The PDK used here is ASAP7 with modified .lib files: the timing, capacitance and power values were changed, while the .lef, .gds and wire RC files are unchanged. All results below are for the modified .lib, and differ from what the original PDK gives.

<file path="src/rtl/des_round_scheduler.sv">
// Round sequencer for an iterative DES core: load strobe, per-round enable, round index and key rotate control.
// Optional abort input is compiled in when DES_SCHED_ABORT_EN is defined.
module des_round_scheduler #(
  parameter int ROUND_CYCLES = 1
) (
  input  logic       clk,
  input  logic       reset_n,
  input  logic       start_strobe_din,
  input  logic       decrypt_din,
  input  logic       done_ack_din,
`ifdef DES_SCHED_ABORT_EN
  input  logic       abort_din,
`endif
  output logic       busy_dout,
  output logic       load_dout,
  output logic       round_enable_dout,
  output logic [3:0] round_count_dout,
  output logic [1:0] key_shift_dout,
  output logic       key_rotate_right_dout,
  output logic       done_valid_dout
);

  typedef enum logic [1:0] {IDLE, LOAD, ROUND, DONE} state_t;

  localparam logic [1:0] CYC_LAST = 2'(ROUND_CYCLES - 1);

  state_t     state_q, state_d;
  logic [3:0] round_q, round_d;
  logic [1:0] cyc_q, cyc_d;
  logic       dir_q, dir_d;
  logic       abort;

`ifdef DES_SCHED_ABORT_EN
  assign abort = abort_din;
`else
  assign abort = 1'b0;
`endif

  always_ff @(posedge clk or negedge reset_n) begin
    if (!reset_n) begin
      state_q <= IDLE;
      round_q <= 4'd0;
      cyc_q   <= 2'd0;
      dir_q   <= 1'b0;
    end else begin
      state_q <= state_d;
      round_q <= round_d;
      cyc_q   <= cyc_d;
      dir_q   <= dir_d;
    end
  end

  always_comb begin
    state_d           = state_q;
    round_d           = round_q;
    cyc_d             = cyc_q;
    dir_d             = dir_q;
    load_dout         = 1'b0;
    round_enable_dout = 1'b0;
    case (state_q)
      IDLE: begin
        if (start_strobe_din) begin
          dir_d   = decrypt_din;
          state_d = LOAD;
        end
      end
      LOAD: begin
        round_d = 4'd0;
        cyc_d   = 2'd0;
        if (abort) begin
          state_d = IDLE;
        end else begin
          load_dout = 1'b1;
          state_d   = ROUND;
        end
      end
      ROUND: begin
        // An abort discards the block; counters restart clean for the next one.
        if (abort) begin
          state_d = IDLE;
          round_d = 4'd0;
          cyc_d   = 2'd0;
        end else if (cyc_q == CYC_LAST) begin
          round_enable_dout = 1'b1;
          cyc_d             = 2'd0;
          if (round_q == 4'd15) begin
            state_d = DONE;
            round_d = 4'd0;
          end else begin
            round_d = round_q + 4'd1;
          end
        end else begin
          cyc_d = cyc_q + 2'd1;
        end
      end
      DONE: begin
        if (done_ack_din) begin
          state_d = IDLE;
        end
      end
      default: state_d = IDLE;
    endcase
  end

  // Decrypt walks the key schedule backwards, so its first round applies no rotation.
  always_comb begin
    key_shift_dout = 2'd0;
    if (state_q == ROUND) begin
      case (round_q)
        4'd0:                 key_shift_dout = dir_q ? 2'd0 : 2'd1;
        4'd1, 4'd8, 4'd15:    key_shift_dout = 2'd1;
        default:              key_shift_dout = 2'd2;
      endcase
    end
  end

  assign busy_dout             = (state_q != IDLE);
  assign done_valid_dout       = (state_q == DONE);
  assign round_count_dout      = round_q;
  assign key_rotate_right_dout = dir_q;

endmodule

</file>
<file path="config.mk">
export PLATFORM = asap7
export DESIGN_NAME = des_round_scheduler
export DESIGN_NICKNAME = d
export VERILOG_FILES = /design/src/rtl/des_round_scheduler.sv
export SDC_FILE = /design/constraint.sdc
export NUM_CORES = 1
export LEC_CHECK = 0
export BC_NLDM_LIB_FILES = /design/modified/asap7sc7p5t_AO_RVT_FF_nldm_211120.lib /design/modified/asap7sc7p5t_INVBUF_RVT_FF_nldm_220122.lib /design/modified/asap7sc7p5t_OA_RVT_FF_nldm_211120.lib /design/modified/asap7sc7p5t_SIMPLE_RVT_FF_nldm_211120.lib /design/modified/asap7sc7p5t_SEQ_RVT_FF_nldm_220123.lib
export BUFFER_PORTS_ARGS = -buffer_cell BUFx2_ASAP7_75t_R
export CAP_MARGIN = 10
export CORE_AREA = 1 1 5.5 5.7
export CORNER = BC
export DETAILED_ROUTE_END_ITERATION = 10
export DIE_AREA = 0 0 6.5 6.7
export GPL_ROUTABILITY_DRIVEN = 0
export PLACE_DENSITY = 0.69
export SLEW_MARGIN = 20
export SYNTH_ARGS = -nofsm -noshare
export SYNTH_HDL_FRONTEND = slang
export SYNTH_SLANG_ARGS = --single-unit
</file>
<file path="constraint.sdc">
# times in ps, capacitances in fF
create_clock -name clk -period 91 [get_ports clk]
set_input_delay 9.1 -clock clk [delete_from_list [all_inputs] [get_ports clk]]
set_output_delay 9.1 -clock clk [all_outputs]
set_load 3 [all_outputs]
</file>
<file path="asap7_excerpts/config.mk">
# From asap7/config.mk (excerpt)
# The design's config.mk overrides what is set with ?=.
export DONT_USE_CELLS          = *x1p*_ASAP7* *xp*_ASAP7*
export DONT_USE_CELLS          += SDF* ICG*
export PLACE_DENSITY ?= 0.60
export MIN_ROUTING_LAYER       ?= M2
export MIN_CLK_ROUTING_LAYER   ?= M4
export MAX_ROUTING_LAYER       ?= M7
</file>
<file path="asap7_excerpts/tech.lef">
# From asap7/lef/asap7_tech_1x_201209.lef (excerpt)
LAYER M1
  TYPE ROUTING ;
  DIRECTION VERTICAL ;
  PITCH 0.036 ;
  WIDTH 0.018 ;
END M1
LAYER M2
  TYPE ROUTING ;
  DIRECTION HORIZONTAL ;
  WIDTH 0.018 ;
  PITCH 0.045 0.036 ;
END M2
LAYER M3
  TYPE ROUTING ;
  DIRECTION VERTICAL ;
  PITCH 0.036 ;
  WIDTH 0.018 ;
END M3
LAYER M4
  TYPE ROUTING ;
  DIRECTION HORIZONTAL ;
  PITCH 0.048 ;
  WIDTH 0.024 ;
END M4
LAYER M5
  TYPE ROUTING ;
  DIRECTION VERTICAL ;
  PITCH 0.048 ;
  WIDTH 0.024 ;
END M5
LAYER M6
  TYPE ROUTING ;
  DIRECTION HORIZONTAL ;
  PITCH 0.064 ;
  WIDTH 0.032 ;
END M6
LAYER M7
  TYPE ROUTING ;
  DIRECTION VERTICAL ;
  PITCH 0.064 ;
  WIDTH 0.032 ;
  TYPE ROUTING ;
  DIRECTION VERTICAL ;
END M7
# From asap7/lef/asap7sc7p5t_28_R_1x_220121a.lef (excerpt)
SITE asap7sc7p5t
  CLASS CORE ;
  SIZE 0.054 BY 0.270 ;
END asap7sc7p5t
</file>
<file path="asap7_excerpts/setRC.tcl">
# From asap7/setRC.tcl (excerpt)
# Resistance in kohm and capacitance in fF, per um of wire. Final timing uses extracted values instead.
set_layer_rc -layer M2 -resistance 4.62311E-02 -capacitance 1.84542E-01
set_layer_rc -layer M3 -resistance 3.63251E-02 -capacitance 1.53955E-01
set_layer_rc -layer M4 -resistance 2.03083E-02 -capacitance 1.89434E-01
set_layer_rc -layer M5 -resistance 1.93005E-02 -capacitance 1.71593E-01
set_layer_rc -layer M6 -resistance 1.18619E-02 -capacitance 1.76146E-01
set_layer_rc -layer M7 -resistance 1.25311E-02 -capacitance 1.47030E-01
set_wire_rc -signal -resistance 3.23151E-02 -capacitance 1.73323E-01
set_wire_rc -clock -resistance 5.13971E-02 -capacitance 1.44549E-01
</file>
<file path="asap7_excerpts/modified/cells.lib">
/* modified .lib: these are not the original PDK's values */
/* An excerpt, not the whole library; the values are the modified ones that the flow read. Cells:
   for some kinds of gate, the type with the most instances after synthesis of the first run. It
   also covers part of the worst setup path after synthesis of the first run. Some of that path's
   arcs have their delay table, with only the index points near the path's slews and loads. The
   other tables are samples, cut to their first index points. All files have the units and
   conditions of the first. Everything else is left out. */
/* /design/modified/asap7sc7p5t_AO_RVT_FF_nldm_211120.lib (modified) */
library (asap7sc7p5t_AO_RVT_FF_nldm_211120) {
  delay_model : table_lookup;
  capacitive_load_unit (1,ff);
  leakage_power_unit : "1pW";
  time_unit : "1ps";
  voltage_unit : "1V";
  nom_voltage : 0.77;
  lu_table_template (delay_template_7x7_x1) {
    variable_1 : input_net_transition;
    variable_2 : total_output_net_capacitance;
  }
  power_lut_template (power_template_7x7_x1) {
    variable_1 : input_transition_time;
    variable_2 : total_output_net_capacitance;
  }
  cell (AO21x1_ASAP7_75t_R) {
    area : 0.08748;
    leakage_power () {
      value : 72.9934;
    }
    pin (Y) {
      direction : output;
      function : "(A1 * A2) + (B)";
      internal_power () {
        related_pin : "B";
        when : "(!A1 * !A2)";
        rise_power (power_template_7x7_x1) {
          index_1 ("5, 10, 20");
          index_2 ("0.72, 1.44, 2.88");
          values ( \
            "0.109615, 0.114772, 0.119244", \
            "0.104352, 0.108596, 0.113224", \
            "0.10127, 0.105117, 0.110005" \
          );
        }
      }
    }
    pin (A1) {
      direction : input;
      capacitance : 0.706809;
    }
    pin (A2) {
      direction : input;
      capacitance : 0.722957;
    }
    pin (B) {
      direction : input;
      capacitance : 0.723288;
    }
  }
  cell (AO21x2_ASAP7_75t_R) {
    area : 0.10206;
    pin (Y) {
      direction : output;
      function : "(A1 * A2) + (B)";
      timing () {
        related_pin : "A1";
        timing_sense : positive_unate;
        timing_type : combinational;
        cell_fall (delay_template_7x7_x1) {
          index_1 ("5, 10");
          index_2 ("1.44, 2.88");
          values ( \
            "9.43067, 10.7755", \
            "10.1885, 11.5313" \
          );
        }
      }
    }
    pin (A1) {
      direction : input;
      capacitance : 0.706384;
    }
    pin (A2) {
      direction : input;
      capacitance : 0.724536;
    }
    pin (B) {
      direction : input;
      capacitance : 0.724825;
    }
  }
}
/* /design/modified/asap7sc7p5t_INVBUF_RVT_FF_nldm_220122.lib (modified) */
library (asap7sc7p5t_INVBUF_RVT_FF_nldm_211120) {
  lu_table_template (delay_template_7x7_x1) {
    variable_1 : input_net_transition;
    variable_2 : total_output_net_capacitance;
  }
  cell (BUFx6f_ASAP7_75t_R) {
    area : 0.1458;
    leakage_power () {
      value : 206.135;
    }
    pin (Y) {
      direction : output;
      function : "A";
      timing () {
        related_pin : "A";
        timing_sense : positive_unate;
        timing_type : combinational;
        cell_rise (delay_template_7x7_x1) {
          index_1 ("5, 10");
          index_2 ("2.88, 5.76");
          values ( \
            "7.49033, 8.62846", \
            "8.54598, 9.67835" \
          );
        }
      }
    }
    pin (A) {
      direction : input;
      capacitance : 1.43981;
    }
  }
  cell (INVx1_ASAP7_75t_R) {
    area : 0.04374;
    leakage_power () {
      value : 19.5697;
    }
    pin (Y) {
      direction : output;
      function : "!A";
      timing () {
        related_pin : "A";
        timing_sense : negative_unate;
        timing_type : combinational;
        cell_rise (delay_template_7x7_x1) {
          index_1 ("5, 10");
          index_2 ("0.72, 1.44, 2.88");
          values ( \
            "3.1918, 4.40543, 6.78193", \
            "4.1001, 5.43889, 7.80468" \
          );
        }
      }
    }
    pin (A) {
      direction : input;
      capacitance : 0.711065;
    }
  }
}
/* /design/modified/asap7sc7p5t_OA_RVT_FF_nldm_211120.lib (modified) */
library (asap7sc7p5t_OA_RVT_FF_nldm_211120) {
  lu_table_template (delay_template_7x7_x1) {
    variable_1 : input_net_transition;
    variable_2 : total_output_net_capacitance;
  }
  cell (OA211x2_ASAP7_75t_R) {
    area : 0.11664;
    leakage_power () {
      value : 107.673;
    }
    pin (Y) {
      direction : output;
      function : "(A1 * B * C) + (A2 * B * C)";
      timing () {
        related_pin : "A1";
        timing_sense : positive_unate;
        timing_type : combinational;
        cell_rise (delay_template_7x7_x1) {
          index_1 ("5, 10");
          index_2 ("1.44, 2.88, 5.76");
          values ( \
            "11.2282, 12.9012, 15.6644", \
            "12.0516, 13.6691, 16.4456" \
          );
        }
      }
    }
    pin (A1) {
      direction : input;
      capacitance : 0.503284;
    }
    pin (A2) {
      direction : input;
      capacitance : 0.53049;
    }
    pin (B) {
      direction : input;
      capacitance : 0.406426;
    }
    pin (C) {
      direction : input;
      capacitance : 0.415953;
    }
  }
}
/* /design/modified/asap7sc7p5t_SIMPLE_RVT_FF_nldm_211120.lib (modified) */
library (asap7sc7p5t_SIMPLE_RVT_FF_nldm_250407) {
  lu_table_template (delay_template_7x7) {
    variable_1 : input_net_transition;
    variable_2 : total_output_net_capacitance;
  }
  power_lut_template (power_template_7x7) {
    variable_1 : input_transition_time;
    variable_2 : total_output_net_capacitance;
  }
  cell (AND3x1_ASAP7_75t_R) {
    area : 0.08748;
    cell_leakage_power : 34.8204;
    leakage_power () {
      value : 34.8204;
    }
    pin (Y) {
      direction : output;
      function : "(A * B * C)";
      timing () {
        related_pin : "A";
        timing_sense : positive_unate;
        timing_type : combinational;
        cell_rise (delay_template_7x7) {
          index_1 ("5, 10, 20");
          index_2 ("0.72, 1.44, 2.88");
          values ( \
            "11.7051, 13.6075, 16.8559", \
            "12.6383, 14.5301, 17.7735", \
            "14.488, 16.3897, 19.6434" \
          );
        }
      }
      internal_power () {
        related_pin : "C";
        rise_power (power_template_7x7) {
          index_1 ("5, 10");
          index_2 ("0.72, 1.44");
          values ( \
            "0.351261, 0.3608", \
            "0.340904, 0.35034" \
          );
        }
      }
    }
    pin (A) {
      direction : input;
      capacitance : 0.855852;
    }
    pin (B) {
      direction : input;
      capacitance : 0.802306;
    }
    pin (C) {
      direction : input;
      capacitance : 0.845496;
    }
  }
  cell (NAND2x1_ASAP7_75t_R) {
    area : 0.08748;
    cell_leakage_power : 37.9719;
    leakage_power () {
      value : 37.9719;
    }
    pin (Y) {
      direction : output;
      function : "(!A) + (!B)";
    }
    pin (A) {
      direction : input;
      capacitance : 1.10056;
    }
    pin (B) {
      direction : input;
      capacitance : 1.10216;
    }
  }
  cell (NAND2x2_ASAP7_75t_R) {
    area : 0.1458;
    pin (Y) {
      direction : output;
      function : "(!A) + (!B)";
      timing () {
        related_pin : "B";
        timing_sense : negative_unate;
        timing_type : combinational;
        cell_rise (delay_template_7x7) {
          index_1 ("5, 10");
          index_2 ("1.44, 2.88, 5.76");
          values ( \
            "4.69349, 6.24744, 9.20049", \
            "5.863, 7.43101, 10.3981" \
          );
        }
      }
    }
    pin (A) {
      direction : input;
      capacitance : 2.14107;
    }
    pin (B) {
      direction : input;
      capacitance : 2.2662;
    }
  }
  cell (NOR2x1_ASAP7_75t_R) {
    area : 0.08748;
    cell_leakage_power : 32.111;
    leakage_power () {
      value : 32.111;
    }
    pin (Y) {
      direction : output;
      function : "(!A * !B)";
      timing () {
        related_pin : "A";
        timing_sense : negative_unate;
        timing_type : combinational;
        cell_rise (delay_template_7x7) {
          index_1 ("5, 10");
          index_2 ("0.72, 1.44, 2.88");
          values ( \
            "5.14832, 6.5817, 9.3852", \
            "6.07307, 7.5522, 10.3697" \
          );
        }
      }
    }
    pin (A) {
      direction : input;
      capacitance : 1.24196;
    }
    pin (B) {
      direction : input;
      capacitance : 1.25878;
    }
  }
  cell (OR3x1_ASAP7_75t_R) {
    area : 0.08748;
    cell_leakage_power : 40.0437;
    leakage_power () {
      value : 40.0437;
    }
    pin (Y) {
      direction : output;
      function : "(A) + (B) + (C)";
      timing () {
        related_pin : "B";
        timing_sense : positive_unate;
        timing_type : combinational;
        cell_fall (delay_template_7x7) {
          index_1 ("10, 20, 40");
          index_2 ("0.72, 1.44");
          values ( \
            "16.6253, 18.7227", \
            "18.4293, 20.525", \
            "21.3098, 23.4744" \
          );
        }
      }
    }
    pin (A) {
      direction : input;
      capacitance : 0.725601;
    }
    pin (B) {
      direction : input;
      capacitance : 0.680638;
    }
    pin (C) {
      direction : input;
      capacitance : 0.717357;
    }
  }
  cell (OR4x2_ASAP7_75t_R) {
    area : 0.11664;
    pin (Y) {
      direction : output;
      function : "(A) + (B) + (C) + (D)";
      timing () {
        related_pin : "D";
        timing_sense : positive_unate;
        timing_type : combinational;
        cell_fall (delay_template_7x7) {
          index_1 ("5, 10, 20, 40");
          index_2 ("1.44, 2.88, 5.76, 11.52");
          values ( \
            "25.9154, 28.6041, 32.9046, 39.9463", \
            "26.5774, 29.2651, 33.5621, 40.6032", \
            "27.78, 30.4664, 34.7664, 41.8128", \
            "29.9402, 32.6255, 36.9297, 43.9873" \
          );
        }
      }
    }
    pin (A) {
      direction : input;
      capacitance : 0.729218;
    }
    pin (B) {
      direction : input;
      capacitance : 0.681507;
    }
    pin (C) {
      direction : input;
      capacitance : 0.678968;
    }
    pin (D) {
      direction : input;
      capacitance : 0.698984;
    }
  }
  cell (TIEHIx1_ASAP7_75t_R) {
    area : 0.04374;
    cell_leakage_power : 0.423775;
    leakage_power () {
      value : 0.423775;
    }
    pin (H) {
      direction : output;
      function : "1";
    }
  }
  cell (XNOR2x2_ASAP7_75t_R) {
    area : 0.16038;
    cell_leakage_power : 131.21;
    leakage_power () {
      value : 131.21;
    }
    pin (Y) {
      direction : output;
      function : "(A * B) + (!A * !B)";
      timing () {
        related_pin : "A";
        timing_sense : non_unate;
        timing_type : combinational;
        cell_rise (delay_template_7x7) {
          index_1 ("5, 10");
          index_2 ("1.44, 2.88, 5.76");
          values ( \
            "13.8927, 15.4118, 18.1392", \
            "14.6668, 16.1895, 18.9142" \
          );
        }
      }
    }
    pin (A) {
      direction : input;
      capacitance : 1.50431;
    }
    pin (B) {
      direction : input;
      capacitance : 1.40993;
    }
  }
}
/* /design/modified/asap7sc7p5t_SEQ_RVT_FF_nldm_220123.lib (modified) */
library (asap7sc7p5t_SEQ_RVT_FF_nldm_220123) {
  lu_table_template (delay_template_7x7) {
    variable_1 : input_net_transition;
    variable_2 : total_output_net_capacitance;
  }
  power_lut_template (passive_power_template_7x1) {
    variable_1 : input_transition_time;
  }
  cell (DFFASRHQNx1_ASAP7_75t_R) {
    area : 0.37908;
    leakage_power () {
      value : 87.7087;
    }
    pin (QN) {
      direction : output;
      function : "IQN";
      timing () {
        related_pin : "CLK";
        timing_sense : non_unate;
        timing_type : rising_edge;
        cell_fall (delay_template_7x7) {
          index_1 ("5, 10, 20");
          index_2 ("2.88, 5.76");
          values ( \
            "24.781, 29.8866", \
            "25.5961, 30.7002", \
            "27.0825, 32.1869" \
          );
        }
      }
    }
    pin (CLK) {
      direction : input;
      capacitance : 0.674224;
      internal_power () {
        when : "(!D * !RESETN * !SETN * !QN)";
        rise_power (passive_power_template_7x1) {
          index_1 ("5, 10, 20");
          values ( \
            "0.284325, 0.280211, 0.276226" \
          );
        }
      }
    }
    pin (D) {
      direction : input;
      capacitance : 0.835395;
    }
    pin (RESETN) {
      direction : input;
      capacitance : 1.0759;
    }
    pin (SETN) {
      direction : input;
      capacitance : 1.56038;
    }
    ff (IQN,IQNN) {
      clear : "!SETN";
      clocked_on : "CLK";
      next_state : "!D";
      preset : "!RESETN";
    }
  }
}
</file>
Results with the modified .lib:
# The excerpt's cells in the synthesized netlist of the first run
[synth_cell_usage]
columns = ["lib_cell", "count", "area_um2"]
rows = [
  ["INVx1", 10, 0.437],
  ["DFFASRHQNx1", 9, 3.412],
  ["AND3x1", 6, 0.525],
  ["AO21x1", 6, 0.525],
  ["NAND2x1", 5, 0.437],
  ["OA211x2", 3, 0.350],
  ["NOR2x1", 3, 0.262],
  ["OR3x1", 3, 0.262],
  ["XNOR2x2", 1, 0.160],
  ["BUFx6f", 1, 0.146],
  ["NAND2x2", 1, 0.146],
  ["OR4x2", 1, 0.117],
  ["AO21x2", 1, 0.102],
  ["TIEHIx1", 1, 0.044],
  ["other types (9)", 14, 1.502],
  ["all cells", 65, 8.427],
]

# Slew, load and delay along the worst setup path after synthesis of the first run
# OpenSTA, ideal clock, no wires.
[synth_path_start]
path_kind = "register -> register"
launch_clock_arrival_ps = 0.0
[synth_path_arcs]
columns = ["lib_cell", "pins", "edge_in_out", "input_slew_ps", "load_cap_fF", "cell_delay_ps"]
rows = [
  ["DFFASRHQNx1", "CLK->QN", "rise->fall", 0.0, 4.41, 26.7],
  ["OR4x2", "D->Y", "fall->fall", 18.1, 3.26, 30.8],
  ["OR3x1", "B->Y", "fall->fall", 13.9, 0.70, 17.3],
  ["AO21x2", "A1->Y", "fall->fall", 7.0, 2.27, 10.5],
  ["NAND2x2", "B->Y", "fall->rise", 5.5, 0.84, 4.2],
]
[synth_path_end]
arrival_ps = 89.4
required_ps = 83.2
slack_ps = -6.2

Results with the modified .lib:
==> results of run 1 <==
==> report_power, final <==
group | switching (mW) | internal, mW | total (mW) | leakage, nW
registers | 0.0452 | 0.176 | 0.222 | 0.456
clock network | 0.0646 | 0.0318 | 0.0964 | 0.113
logic | 0.497 | 0.460 | 0.957 | 5.62
==> cell type report <==
cell class,instances,area [µm²]
fillers,125,6.40
flip-flops and latches,9,3.41
clock buffers,3,0.219
repair buffers,42,3.85
clock inverters,1,0.0437
multi-input cells,42,4.46
well taps,34,0.991
tie cells,9,0.394
inverters,11,0.554
==> metal layers <==
metal  up-vias  global-route usage
M5           0              0.0246
M6           0                   0
M7           -                   0
M4          11              0.0233
M3          30               0.125
M2         407              0.0995
M1         309                   -
==> worst min path at each step <==
stage | to | from
floorplan | cyc_q[0] | reset_n
global placement | cyc_q[1] | reset_n
detailed placement | cyc_q[1] | reset_n
CTS | cyc_q[1] | reset_n
global route | cyc_q[0] | reset_n
finish | cyc_q[0] | reset_n
==> critical path, delay by kind of cell, from the launching register on <==
kind | cells | cell delay (ps)
AOI/OAI and AO/OA | 1 | 6
DFF | 1 | 23
buffers and inverters | 2 | 18
and+or+nand+nor | 3 | 34
==> kinds of logic (layout without fill, tap and decap cells) <==
group / after synthesis / in the layout / share of synthesized area
compound gates: 16 / 16 / 0.201
xor+xnor: 1 / 1 / 0.0190
buf+inv: 13 / 57 / 0.0900
flops: 9 / 9 / 0.405
other cells: 1 / 9 / 0.00519
simple gates: 25 / 25 / 0.280
==> repair_timing <==
action / 4_1_cts / 5_1_grt
endpoints found under the hold margin: 10 / 0
pin swaps: 7 / 5
setup buffers: 12 / 1
gates resized for setup: 18 / 3
hold buffers: 2 / 0
setup endpoints to repair: 8 / 12
==> placed cells by master (no fill, tap or decap), types with 2 or more instances in the layout <==
master,netlist,final
NAND2x1_ASAP7_75t_R,5,3
NOR2x1_ASAP7_75t_R,3,2
TIEHIx1_ASAP7_75t_R,1,9
BUFx3_ASAP7_75t_R,1,26
AO21x1_ASAP7_75t_R,6,6
INVx1_ASAP7_75t_R,10,9
AND3x1_ASAP7_75t_R,6,6
OA211x2_ASAP7_75t_R,3,3
OAI21x1_ASAP7_75t_R,3,3
NAND2x2_ASAP7_75t_R,1,3
DFFASRHQNx1_ASAP7_75t_R,9,9
OR3x1_ASAP7_75t_R,3,3
INVx2_ASAP7_75t_R,0,2
BUFx6f_ASAP7_75t_R,1,5
AND2x2_ASAP7_75t_R,3,2
BUFx2_ASAP7_75t_R,0,13
==> registers in the layout (all words and copies together), names as in the netlist <==
signal and flops:
cyc_q 2, key_rotate_right_dout 1, state_q 2, round_count_dout 4
==> metrics by stage <==
step,power [mW],hold WS (ps),instances,setup TNS (ps),util
CTS,1.26,0.819,150,-67.1,0.678
floorplan,0.776,0.141,73,-6.06,-
finish,1.27,0.0141,151,-64.8,0.685
global route,1.32,0.884,151,-93.4,0.685
detailed placement,0.962,17.7,132,-2.08,0.575
global placement,0.957,17.6,132,-0.870,0.575
==> reports/metrics.sh, run 1 <==
ROUTED_WIRE_LENGTH_PER_INSTANCE_UM=1.20
HTREEDEPTH=1
CLKLATENCYLATEPIN_PS=20
CRITPATHKIND='reg -> out'
SETUP.WORST_PATH.END='key_shift_dout[0]'
SYNTH_TOP_CELL_BY_AREA='DFFASRHQNx1_ASAP7_75t_R'
SYN-INSTANCE-COUNT=65
WORST_IR_DROP_VDD_mV=27.0
SEQ_AREA_FRAC_SYNTH=0.405
SYNTH_COMMONEST_CELLS='INVx1_ASAP7_75t_R (10), DFFASRHQNx1_ASAP7_75t_R (9), AND3x1_ASAP7_75t_R (6), AO21x1_ASAP7_75t_R (6), NAND2x1_ASAP7_75t_R (5)'
DIE_AREA_UM2=43.6
TIMING.MAX_CAP.VIOLATIONS=0
REG2REG_SETUP_SLACK_PS=-6
ROUTED.TOP_LAYER='M5'
TIMING.FINAL.MAX_SLEW_VIOLATIONS=0
TIMING.CRITICAL_PATH.FROM='round_count_dout[0]'
WORST_SETUP_PATH_END_KIND='output port'
POSTROUTEWIRELENGTH_UM=181
ANTENNA_CELLS=0
WORST_SLACK_PS=-19.8
SYNTHFLOPTYPE='DFFASRHQNx1_ASAP7_75t_R'
GRT_START_MAX_NET_PINS=10
ROUTE.DETAILED.DRC=0
CRIT_PATH_FREQUENT_CELL='BUFx3_ASAP7_75t_R'
FRACTION_OF_THE_CYCLE_THE_FINAL_WORST_PATH_NEEDS=1.22
DP_WORST_SETUP_SLACK_PS=-1.41
NUM-NETS-FINAL=123
FAILING_CHECKS='negative setup slack'
OUTCOME='complete, but fails checks'
CRIT_PATH_TOP_DELAY_CELL='DFFASRHQNx1_ASAP7_75t_R'
POST-ROUTE-CELL-AREA_UM2=13.9
GRT_FIRST_PASS_WIRELENGTH_UM=303
FINAL_HOLD_VIOL_COUNT=0
PORT-BUFFER-COUNT=15
DRTPASS1ITERATIONS=3
FINAL.SETUP_SKEW_PS=1.18
PLACEABLECOREAREA_UM2=20.3
TIMING.FINAL.CRIT_PERIOD_PS=111
R2R_CELLS=6
DRT_FIRST_ITER_VIOLATIONS=7
GLOBAL_ROUTE.USAGE.TOTAL=0.0560
REQUIRED_PS=82
GROWTH_OF_DESIGN_AREA_FROM_SYNTHESIS_TO_FINISH_PCT=65.2
DRIVE_ABOVE_1_SHARE=0.556
ROWS=17
CTS_TREE='done'
CLK_ROOT_BUFFER_CELL='BUFx2_ASAP7_75t_R'
CP_CELL_SEQUENCE='BUFx3 -> NOR2x1 -> OR3x1 -> OAI21x1 -> AND2x2 -> BUFx3'
CRITICAL_PATH.MAX_STAGE_DELAY_PS=23
SYNTHMOSTINSTANTIATEDCELL='INVx1_ASAP7_75t_R'
TIMING.CRITICAL_PATH.ARRIVAL_PS=102
SYNTH.LIB_CELLS_USED.DISTINCT=23
CTS_INSERTED_BUFFERS=3
CRITICAL_PATH.MAX_FANOUT=2
IOPINCOUNT=16
DIE_WIDTH_UM=6.50
MAX_FREQ_MHz=9030
TIMING.FINAL.SETUP_VIOLATIONS=10
POST-SYNTH-TOP-AREA-FRACTION=0.405
POST_DP_CELL_AREA_UM2=11.7
TIMING.RR.END='round_count_dout[1]'
CLOCK_SINKS=9
DP.FINAL_HPWL_UM=133
POST_SYNTH_MAIN_AREA_CONTRIBUTORS='DFFASRHQNx1_ASAP7_75t_R (40%), AND3x1_ASAP7_75t_R (6.2%), AO21x1_ASAP7_75t_R (6.2%), INVx1_ASAP7_75t_R (5.2%), NAND2x1_ASAP7_75t_R (5.2%)'
LEAKAGE_nW=6.19
VIAS_IN_THE_FIRST_GLOBAL_ROUTE=757
YS_SEQ_ELEMENTS=9
STARTING_UTILIZATION_OF_THE_CORE_AREA=0.415
WL_M3_UM=97
WIRELENGTH_M2_UM=62
HP-CLASS='in -> async'
ANTENNA_VIOLATING_NETS_POST_ROUTE=0
SYNTH_ASYNC_SR_FLOP_SHARE=1.00
CLOCKBUFFERDEPTH=2
GRT_REMAINING_OVERFLOW=0
CHIPHEIGHT_UM=6.70
M4WIRELENGTH_UM=14
SYN_AVG_CELL_AREA_UM2=0.130
SYNTHESIS.AREA_UM2=8.43
VIAS=757
SYNTHESIS.YOSYS.WARNINGS=1
WORSTREG2REGSTART='state_q[0]'
MAXSLEWHEADROOM=0.919
CLOCK_PIN_SLEW_ON_THE_WORST_SETUP_AND_HOLD_PATHS_PS=11
CRITPATHLAUNCHTYPE='flip-flop'
WORST-SLEW-PIN-TRANSITION_PS=25.8
VIASPERCELL=5.01
RSZ0062_AT_GRT='true'
POWER-PER-CELL-AREA_mW_PER_MM2=91600
No activity file was read; power rests on OpenSTA's default activity.
==> run 2, diff against run 1 <==
- CORE_AREA: 1 1 5.5 5.7 -> 1 1 5.7 5.9
- DIE_AREA: 0 0 6.5 6.7 -> 0 0 6.7 6.9
- PLACE_DENSITY: 0.69 -> default
Results with the modified .lib:
==> reports/metrics.sh, run 2 (synthesis results as in run 1) <==
FAILING_CHECKS='negative setup slack'
REQUIRED_PS=82  # about the same
TIMING.CRITICAL_PATH.ARRIVAL_PS=101  # about the same
CLKLATENCYLATEPIN_PS=20  # about the same
GRT_FIRST_PASS_WIRELENGTH_UM=329  # +8.6%
DRT_FIRST_ITER_VIOLATIONS=0  # -7
CLOCKBUFFERDEPTH=2  # unchanged
VIAS=767  # +1.3%
TIMING.FINAL.CRIT_PERIOD_PS=110  # -0.535 ps
OUTCOME='complete, but fails checks'
CRITPATHKIND='reg -> out'
CRIT_PATH_TOP_DELAY_CELL='DFFASRHQNx1_ASAP7_75t_R'
FINAL_HOLD_VIOL_COUNT=0  # unchanged
WORST_SLACK_PS=-19.2  # +0.535 ps
FRACTION_OF_THE_CYCLE_THE_FINAL_WORST_PATH_NEEDS=1.21  # -0.00588
CP_CELL_SEQUENCE='BUFx3 -> NOR2x1 -> OR3x1 -> OAI21x1 -> AND2x2 -> BUFx3'
MAXSLEWHEADROOM=0.918  # -0.00122
REG2REG_SETUP_SLACK_PS=-7  # about the same
POST_DP_CELL_AREA_UM2=11.9  # +1.5%
N_FILL_CELL=135  # +8.0%
GROWTH_OF_DESIGN_AREA_FROM_SYNTHESIS_TO_FINISH_PCT=64.5
DIE_WIDTH_UM=6.70  # +3.1%
DIE_AREA_UM2=46.2  # +6.2%
ROUTED_WIRE_LENGTH_PER_INSTANCE_UM=1.28  # +6.4%
FINAL.SETUP_SKEW_PS=1.26  # +0.0787 ps
ROWS=17  # unchanged
LARGEST_REG_FLOPS=4  # unchanged
CRIT_PATH_FREQUENT_CELL='BUFx3_ASAP7_75t_R'
ANTENNA_VIOLATING_NETS_POST_ROUTE=0  # unchanged
CRITICAL_PATH.MAX_FANOUT=2  # unchanged
TIMING.MAX_CAP.VIOLATIONS=0  # unchanged
CRITICAL-PATH-TOP-DELAY-FAMILY='simple AND/OR/NAND/NOR gates'
PORT-BUFFER-COUNT=15  # unchanged
WORST_IR_DROP_VDD_mV=27.9  # +3.3%
WORST-SLEW-PIN-TRANSITION_PS=26.2  # +0.389 ps
WORST_SETUP_PATH_END_KIND='output port'
FINAL_COMMON_CELL='BUFx3_ASAP7_75t_R'
MAX_FREQ_MHz=9070  # +0.49%
POWER-PER-CELL-AREA_mW_PER_MM2=91800  # +0.23%
TIMING.FINAL.MAX_SLEW_VIOLATIONS=0  # unchanged
CHIPHEIGHT_UM=6.90  # +3.0%
IOPINCOUNT=16  # unchanged
PLACEABLECOREAREA_UM2=21.3  # +4.9%
CTS_TREE='done'
ANTENNA_CELLS=0  # unchanged
HTREEDEPTH=1  # unchanged
CLOCK_SINKS=9  # unchanged
GRT_REMAINING_OVERFLOW=0  # unchanged
CTS_INSERTED_BUFFERS=3  # unchanged
MOSTFREQUENTLAYOUTCELLS='BUFx3_ASAP7_75t_R (22), BUFx2_ASAP7_75t_R (13), INVx1_ASAP7_75t_R (9), DFFASRHQNx1_ASAP7_75t_R (9), TIEHIx1_ASAP7_75t_R (9)'
STARTING_UTILIZATION_OF_THE_CORE_AREA=0.395  # -0.0193
NUM-NETS-FINAL=121  # -1.6%
VIAS_IN_THE_FIRST_GLOBAL_ROUTE=786  # +3.8%
DRTPASS1ITERATIONS=1  # -2
RSZ0062_AT_GRT='true'
LEAKAGE_nW=6.36  # +2.8%
POSTROUTEWIRELENGTH_UM=190  # +5.0%
LAYOUT.AREA.SEQ_UM2=3.41  # unchanged
MULTI_INPUT_COMB_AREA_UM2=4.46  # unchanged
VIASPERCELL=5.15  # +2.7%
CRITPATHLAUNCHTYPE='flip-flop'
POST-ROUTE-CELL-AREA_UM2=13.9  # -0.42%
CRITICAL_PATH.MAX_STAGE_DELAY_PS=23  # about the same
FINALPOWER_mW=1.27  # -0.19%
DP.FINAL_HPWL_UM=138  # +4.3%
GLOBAL_ROUTE.USAGE.TOTAL=0.0557  # -0.000294
GRT_START_MAX_NET_PINS=10  # unchanged
CLOCK_PIN_SLEW_ON_THE_WORST_SETUP_AND_HOLD_PATHS_PS=11  # about the same
DRIVE_ABOVE_1_SHARE=0.548  # -0.00773
TIMING.CRITICAL_PATH.BUF_INV=2  # unchanged
CLK_ROOT_BUFFER_CELL='BUFx2_ASAP7_75t_R'
TIMING.FINAL.SETUP_VIOLATIONS=10  # unchanged
ROUTE.DETAILED.DRC=0  # unchanged
HP-CLASS='in -> async'
## run 2: cell count changes in the layout (fill, tap and decap cells not counted)
cell	previous run	this run
BUFx6f_ASAP7_75t_R	5	7
BUFx3_ASAP7_75t_R	26	22
## run 2: power by group
group	total [mW]	leakage [nW]	internal (mW)	switching (mW)
Combinational	0.953	5.79	0.456	0.497
Sequential	0.223	0.456	0.176	0.0466
Clock	0.0965	0.113	0.0318	0.0647
## run 2: path summary, 6_finish.rpt
kind / startpoint / to / depth (start not counted)
min in group clk: done_ack_din / state_q[1] / 3
min reg2reg: key_rotate_right_dout / key_rotate_right_dout / 2
min: reset_n / round_count_dout[2] / 2
max reg2reg: state_q[0] / round_count_dout[1] / 6
max in group asynchronous: reset_n / key_rotate_right_dout / 2
max: round_count_dout[3] / key_shift_dout[0] / 6
## run 2: cell type report
| class | instances | area share |
|---|---|---|
| clock buffer | 3 | 0.0158 |
| clock inverter | 1 | 0.00315 |
| inverter | 11 | 0.0400 |
| multi-input combinational | 42 | 0.322 |
| sequential | 9 | 0.246 |
| tap | 34 | 0.0715 |
| tie | 9 | 0.0284 |
| timing repair buffer | 40 | 0.273 |
## run 2: what timing repair did
item	CTS	global route
hold buffers	2	0
setup buffers	8	2
resized for setup	20	4
endpoints found under the hold margin	10	0
setup endpoints to repair	7	12
pin swaps	4	3
## run 2: layer usage
layer	up-vias	part of all wire	wire length, µm	global-route usage
M1	305	-	-	-
M4	10	0.074	14	0.0179
M5	0	0.032	6	0.0261
M7	-	0	0	0
M2	413	0.34	65	0.104
M6	0	0	0	0
M3	39	0.54	103	0.121
## run 2: metrics by stage
| step | hold slack, ps | util | setup WS [ps] | TNS (ps) | std cells |
|---|---|---|---|---|---|
| floorplan | 0.141 | - | -6.06 | -6.06 | 73 |
| global placement | 17.6 | 0.556 | -2.56 | -2.98 | 134 |
| detailed placement | 17.8 | 0.556 | -3.55 | -3.55 | 134 |
| CTS | 0.804 | 0.643 | -19.1 | -61.4 | 148 |
| global route | 0.538 | 0.650 | -22.7 | -93.3 | 149 |
| finish | 0.522 | 0.650 | -19.2 | -65.4 | 149 |
==> run 3, diff against run 2 <==
- CORE_AREA: 1 1 5.7 5.9 -> 1.5 1.5 6.2 6.4
- DIE_AREA: 0 0 6.7 6.9 -> 0 0 7.7 7.9
Results with the modified .lib:
==> reports/metrics.sh, run 3 (synthesis results as in run 1) <==
RSZ0062_AT_GRT='true'
WORST-SLEW-PIN-TRANSITION_PS=26.9  # +0.751 ps
FINAL.SETUP_SKEW_PS=1.23  # -0.0323 ps
IOPINCOUNT=16  # unchanged
CLKLATENCYLATEPIN_PS=20  # about the same
ANTENNA_CELLS=0  # unchanged
CRITPATHLAUNCHTYPE='flip-flop'
FRACTION_OF_M2_TRACKS_USED_BY_GLOBAL_ROUTING=0.0820  # -0.0224
NUM-NETS-FINAL=122  # +0.83%
TIMING.FINAL.CRIT_PERIOD_PS=112  # +1.92 ps
GRT_REMAINING_OVERFLOW=0  # unchanged
DIE_WIDTH_UM=7.70  # +15%
CRIT_PATH_FREQUENT_CELL='BUFx3_ASAP7_75t_R'
TIMING.CRITICAL_PATH.ARRIVAL_PS=103  # +2 ps
GLOBAL_ROUTE.USAGE.TOTAL=0.0434  # -0.0123
FINAL_HOLD_VIOL_COUNT=1  # +1
CRITPATHKIND='reg -> out'
HOLDWS_PS=-0.0150  # -0.537 ps
OUTCOME='complete, but fails checks'
GRT-BUSIEST-LAYER='M3'
CRITICAL-PATH-TOP-DELAY-FAMILY='simple AND/OR/NAND/NOR gates'
DRTPASS1ITERATIONS=3  # +2
LEAKAGE_nW=6.18  # -2.9%
ROUTE.DETAILED.DRC=0  # unchanged
TIMING.MAX_CAP.VIOLATIONS=0  # unchanged
FIN_TNS_SETUP_PS=-67.1  # -1.73 ps
TIMING.FINAL.MAX_SLEW_VIOLATIONS=0  # unchanged
FRACTION_OF_THE_CYCLE_THE_FINAL_WORST_PATH_NEEDS=1.23  # +0.0211
FINAL_COMMON_CELL='BUFx3_ASAP7_75t_R'
REQUIRED_PS=82  # about the same
HTREEDEPTH=1  # unchanged
FAILING_CHECKS='negative hold slack, negative setup slack'
CRITICAL_PATH.MAX_FANOUT=3  # +1
VIASPERCELL=4.99  # -3.1%
GRT_FIRST_PASS_WIRELENGTH_UM=328  # -0.30%
MAX_FREQ_MHz=8920  # -1.7%
WORST_SETUP_PATH_END_KIND='output port'
MOSTFREQUENTLAYOUTCELLS='BUFx3_ASAP7_75t_R (27), BUFx2_ASAP7_75t_R (12), INVx1_ASAP7_75t_R (9), DFFASRHQNx1_ASAP7_75t_R (9), TIEHIx1_ASAP7_75t_R (9)'
WORST_IR_DROP_VDD_mV=34.0  # +22%
TIMING.CRITICAL_PATH.BUF_INV=2  # unchanged
TIMING.FINAL.SETUP_VIOLATIONS=8  # -2
GRT_START_MAX_NET_PINS=10  # unchanged
CRITICAL_PATH.MAX_STAGE_DELAY_PS=30  # +7 ps
VIAS_IN_THE_FIRST_GLOBAL_ROUTE=761  # -3.2%
CHIPHEIGHT_UM=7.90  # +14%
POWER-PER-CELL-AREA_mW_PER_MM2=90400  # -1.5%
DPL.CELL_COUNT=133  # -0.75%
ANTENNA_VIOLATING_NETS_POST_ROUTE=0  # unchanged
GROUTE.LAYER.M4.USAGE=0.0225  # +0.00458
CLOCK_SINKS=9  # unchanged
CTS_INSERTED_BUFFERS=3  # unchanged
STARTING_UTILIZATION_OF_THE_CORE_AREA=0.395  # unchanged
ROUTED_WIRE_LENGTH_PER_INSTANCE_UM=1.27  # -0.14%
PLACEABLECOREAREA_UM2=21.3  # unchanged
CLOCKBUFFERDEPTH=2  # unchanged
DIE_AREA_UM2=60.8  # +32%
DRIVE_ABOVE_1_SHARE=0.552  # +0.00390
LARGEST_REG_FLOPS=4  # unchanged
ROWS=17  # unchanged
DP.FINAL_HPWL_UM=143  # +3.3%
CLK_ROOT_BUFFER_CELL='BUFx2_ASAP7_75t_R'
CP_NUM_CELLS=4  # -2
FINALCOREUTILIZATION=0.650  # unchanged
CP_CELL_SEQUENCE='OR4x2 -> BUFx3 -> AND3x1 -> BUFx3'
POSTROUTEWIRELENGTH_UM=191  # +0.53%
CLOCK_PIN_SLEW_ON_THE_WORST_SETUP_AND_HOLD_PATHS_PS=11  # about the same
PORT-BUFFER-COUNT=15  # unchanged
GROWTH_OF_DESIGN_AREA_FROM_SYNTHESIS_TO_FINISH_PCT=64.5  # unchanged
R2R_CELLS=6  # unchanged
CRIT_PATH_TOP_DELAY_CELL='OR4x2_ASAP7_75t_R'
MAXSLEWHEADROOM=0.916  # -0.00235
VIAS=748  # -2.5%
CTS_TREE='done'
WORST_SLACK_PS=-21.2  # -1.92 ps
DRT_FIRST_ITER_VIOLATIONS=11  # +11
M3_GRT_UTIL=0.0891  # -0.0320
HP-CLASS='in -> async'
LAYOUTNONFILLERINSTCOUNT=150  # +0.67%
-- run 3: changes by cell type in the layout (fill, tap and decap cells not counted) --
cell,delta
AND2x4_ASAP7_75t_R,-1
AO22x2_ASAP7_75t_R,-1
AND2x2_ASAP7_75t_R,+1
BUFx3_ASAP7_75t_R,+5
BUFx2_ASAP7_75t_R,-1
AND3x1_ASAP7_75t_R,-1
AO22x1_ASAP7_75t_R,+1
AND3x4_ASAP7_75t_R,+1
BUFx6f_ASAP7_75t_R,-2
BUFx4f_ASAP7_75t_R,-1
-- run 3: per-stage QoR --
stage / area (µm²) / setup WS (ps) / hold WS [ps] / power, mW
final: 13.9 / -21.2 / -0.0150 / 1.25
after global routing: 13.9 / -24.9 / 0.0310 / 1.30
after CTS: 13.2 / -22.2 / 0.439 / 1.19
after detailed placement: 11.8 / -5.82 / 17.7 / 0.969
after global placement: 11.8 / -5.66 / 17.7 / 0.968
after floorplan: 8.78 / -6.06 / 0.141 / 0.776
-- run 3: path summary, 6_finish.rpt --
check	slack, ps	to	startpoint
setup / recovery	-21	key_shift_dout[1]	round_count_dout[2]
hold / removal	-0.01	state_q[1]	reset_n
setup reg to reg	-5	round_count_dout[1]	state_q[0]
hold reg to reg	29	key_rotate_right_dout	key_rotate_right_dout
max in group asynchronous	83	round_count_dout[0]	reset_n
min in group clk	4	state_q[1]	done_ack_din
-- run 3: final cells by class --
cell class	instances	area (µm²)
clock buffers	3	0.219
repair buffers	41	3.75
clock inverters	1	0.0437
flip-flops and latches	9	3.41
fillers	114	7.45
tie cells	9	0.394
multi-input cells	42	4.51
inverters	11	0.554
well taps	34	0.991
-- run 3: timing repair --
action,CTS,global route
setup buffers,7,4
pin swaps,3,5
endpoints found under the hold margin,10,0
setup endpoints to repair,8,13
hold buffers,2,0
gates resized for setup,13,9
cloned,0,0
-- run 3: metal layers --
layer  wire, µm  part of all wire  up-vias
M1            -                 -      307
M2           74              0.39      394
M3           96              0.50       33
M4           12             0.063       14
M5            7             0.037        0
M6            0                 0        0
M7            0                 0        -
-- run 3: power by group --
group          internal, mW  switching [mW]
clock network        0.0319          0.0670
logic                 0.443           0.491
registers             0.176          0.0445
-- run 3: worst reg2reg max path: stages (launching register included) --
cell                     delay, ps
DFFASRHQNx1_ASAP7_75t_R         23
BUFx3_ASAP7_75t_R               10
INVx4_ASAP7_75t_R                4
OR3x2_ASAP7_75t_R               21
BUFx6f_ASAP7_75t_R              10
AO22x1_ASAP7_75t_R              11
OA211x2_ASAP7_75t_R             14
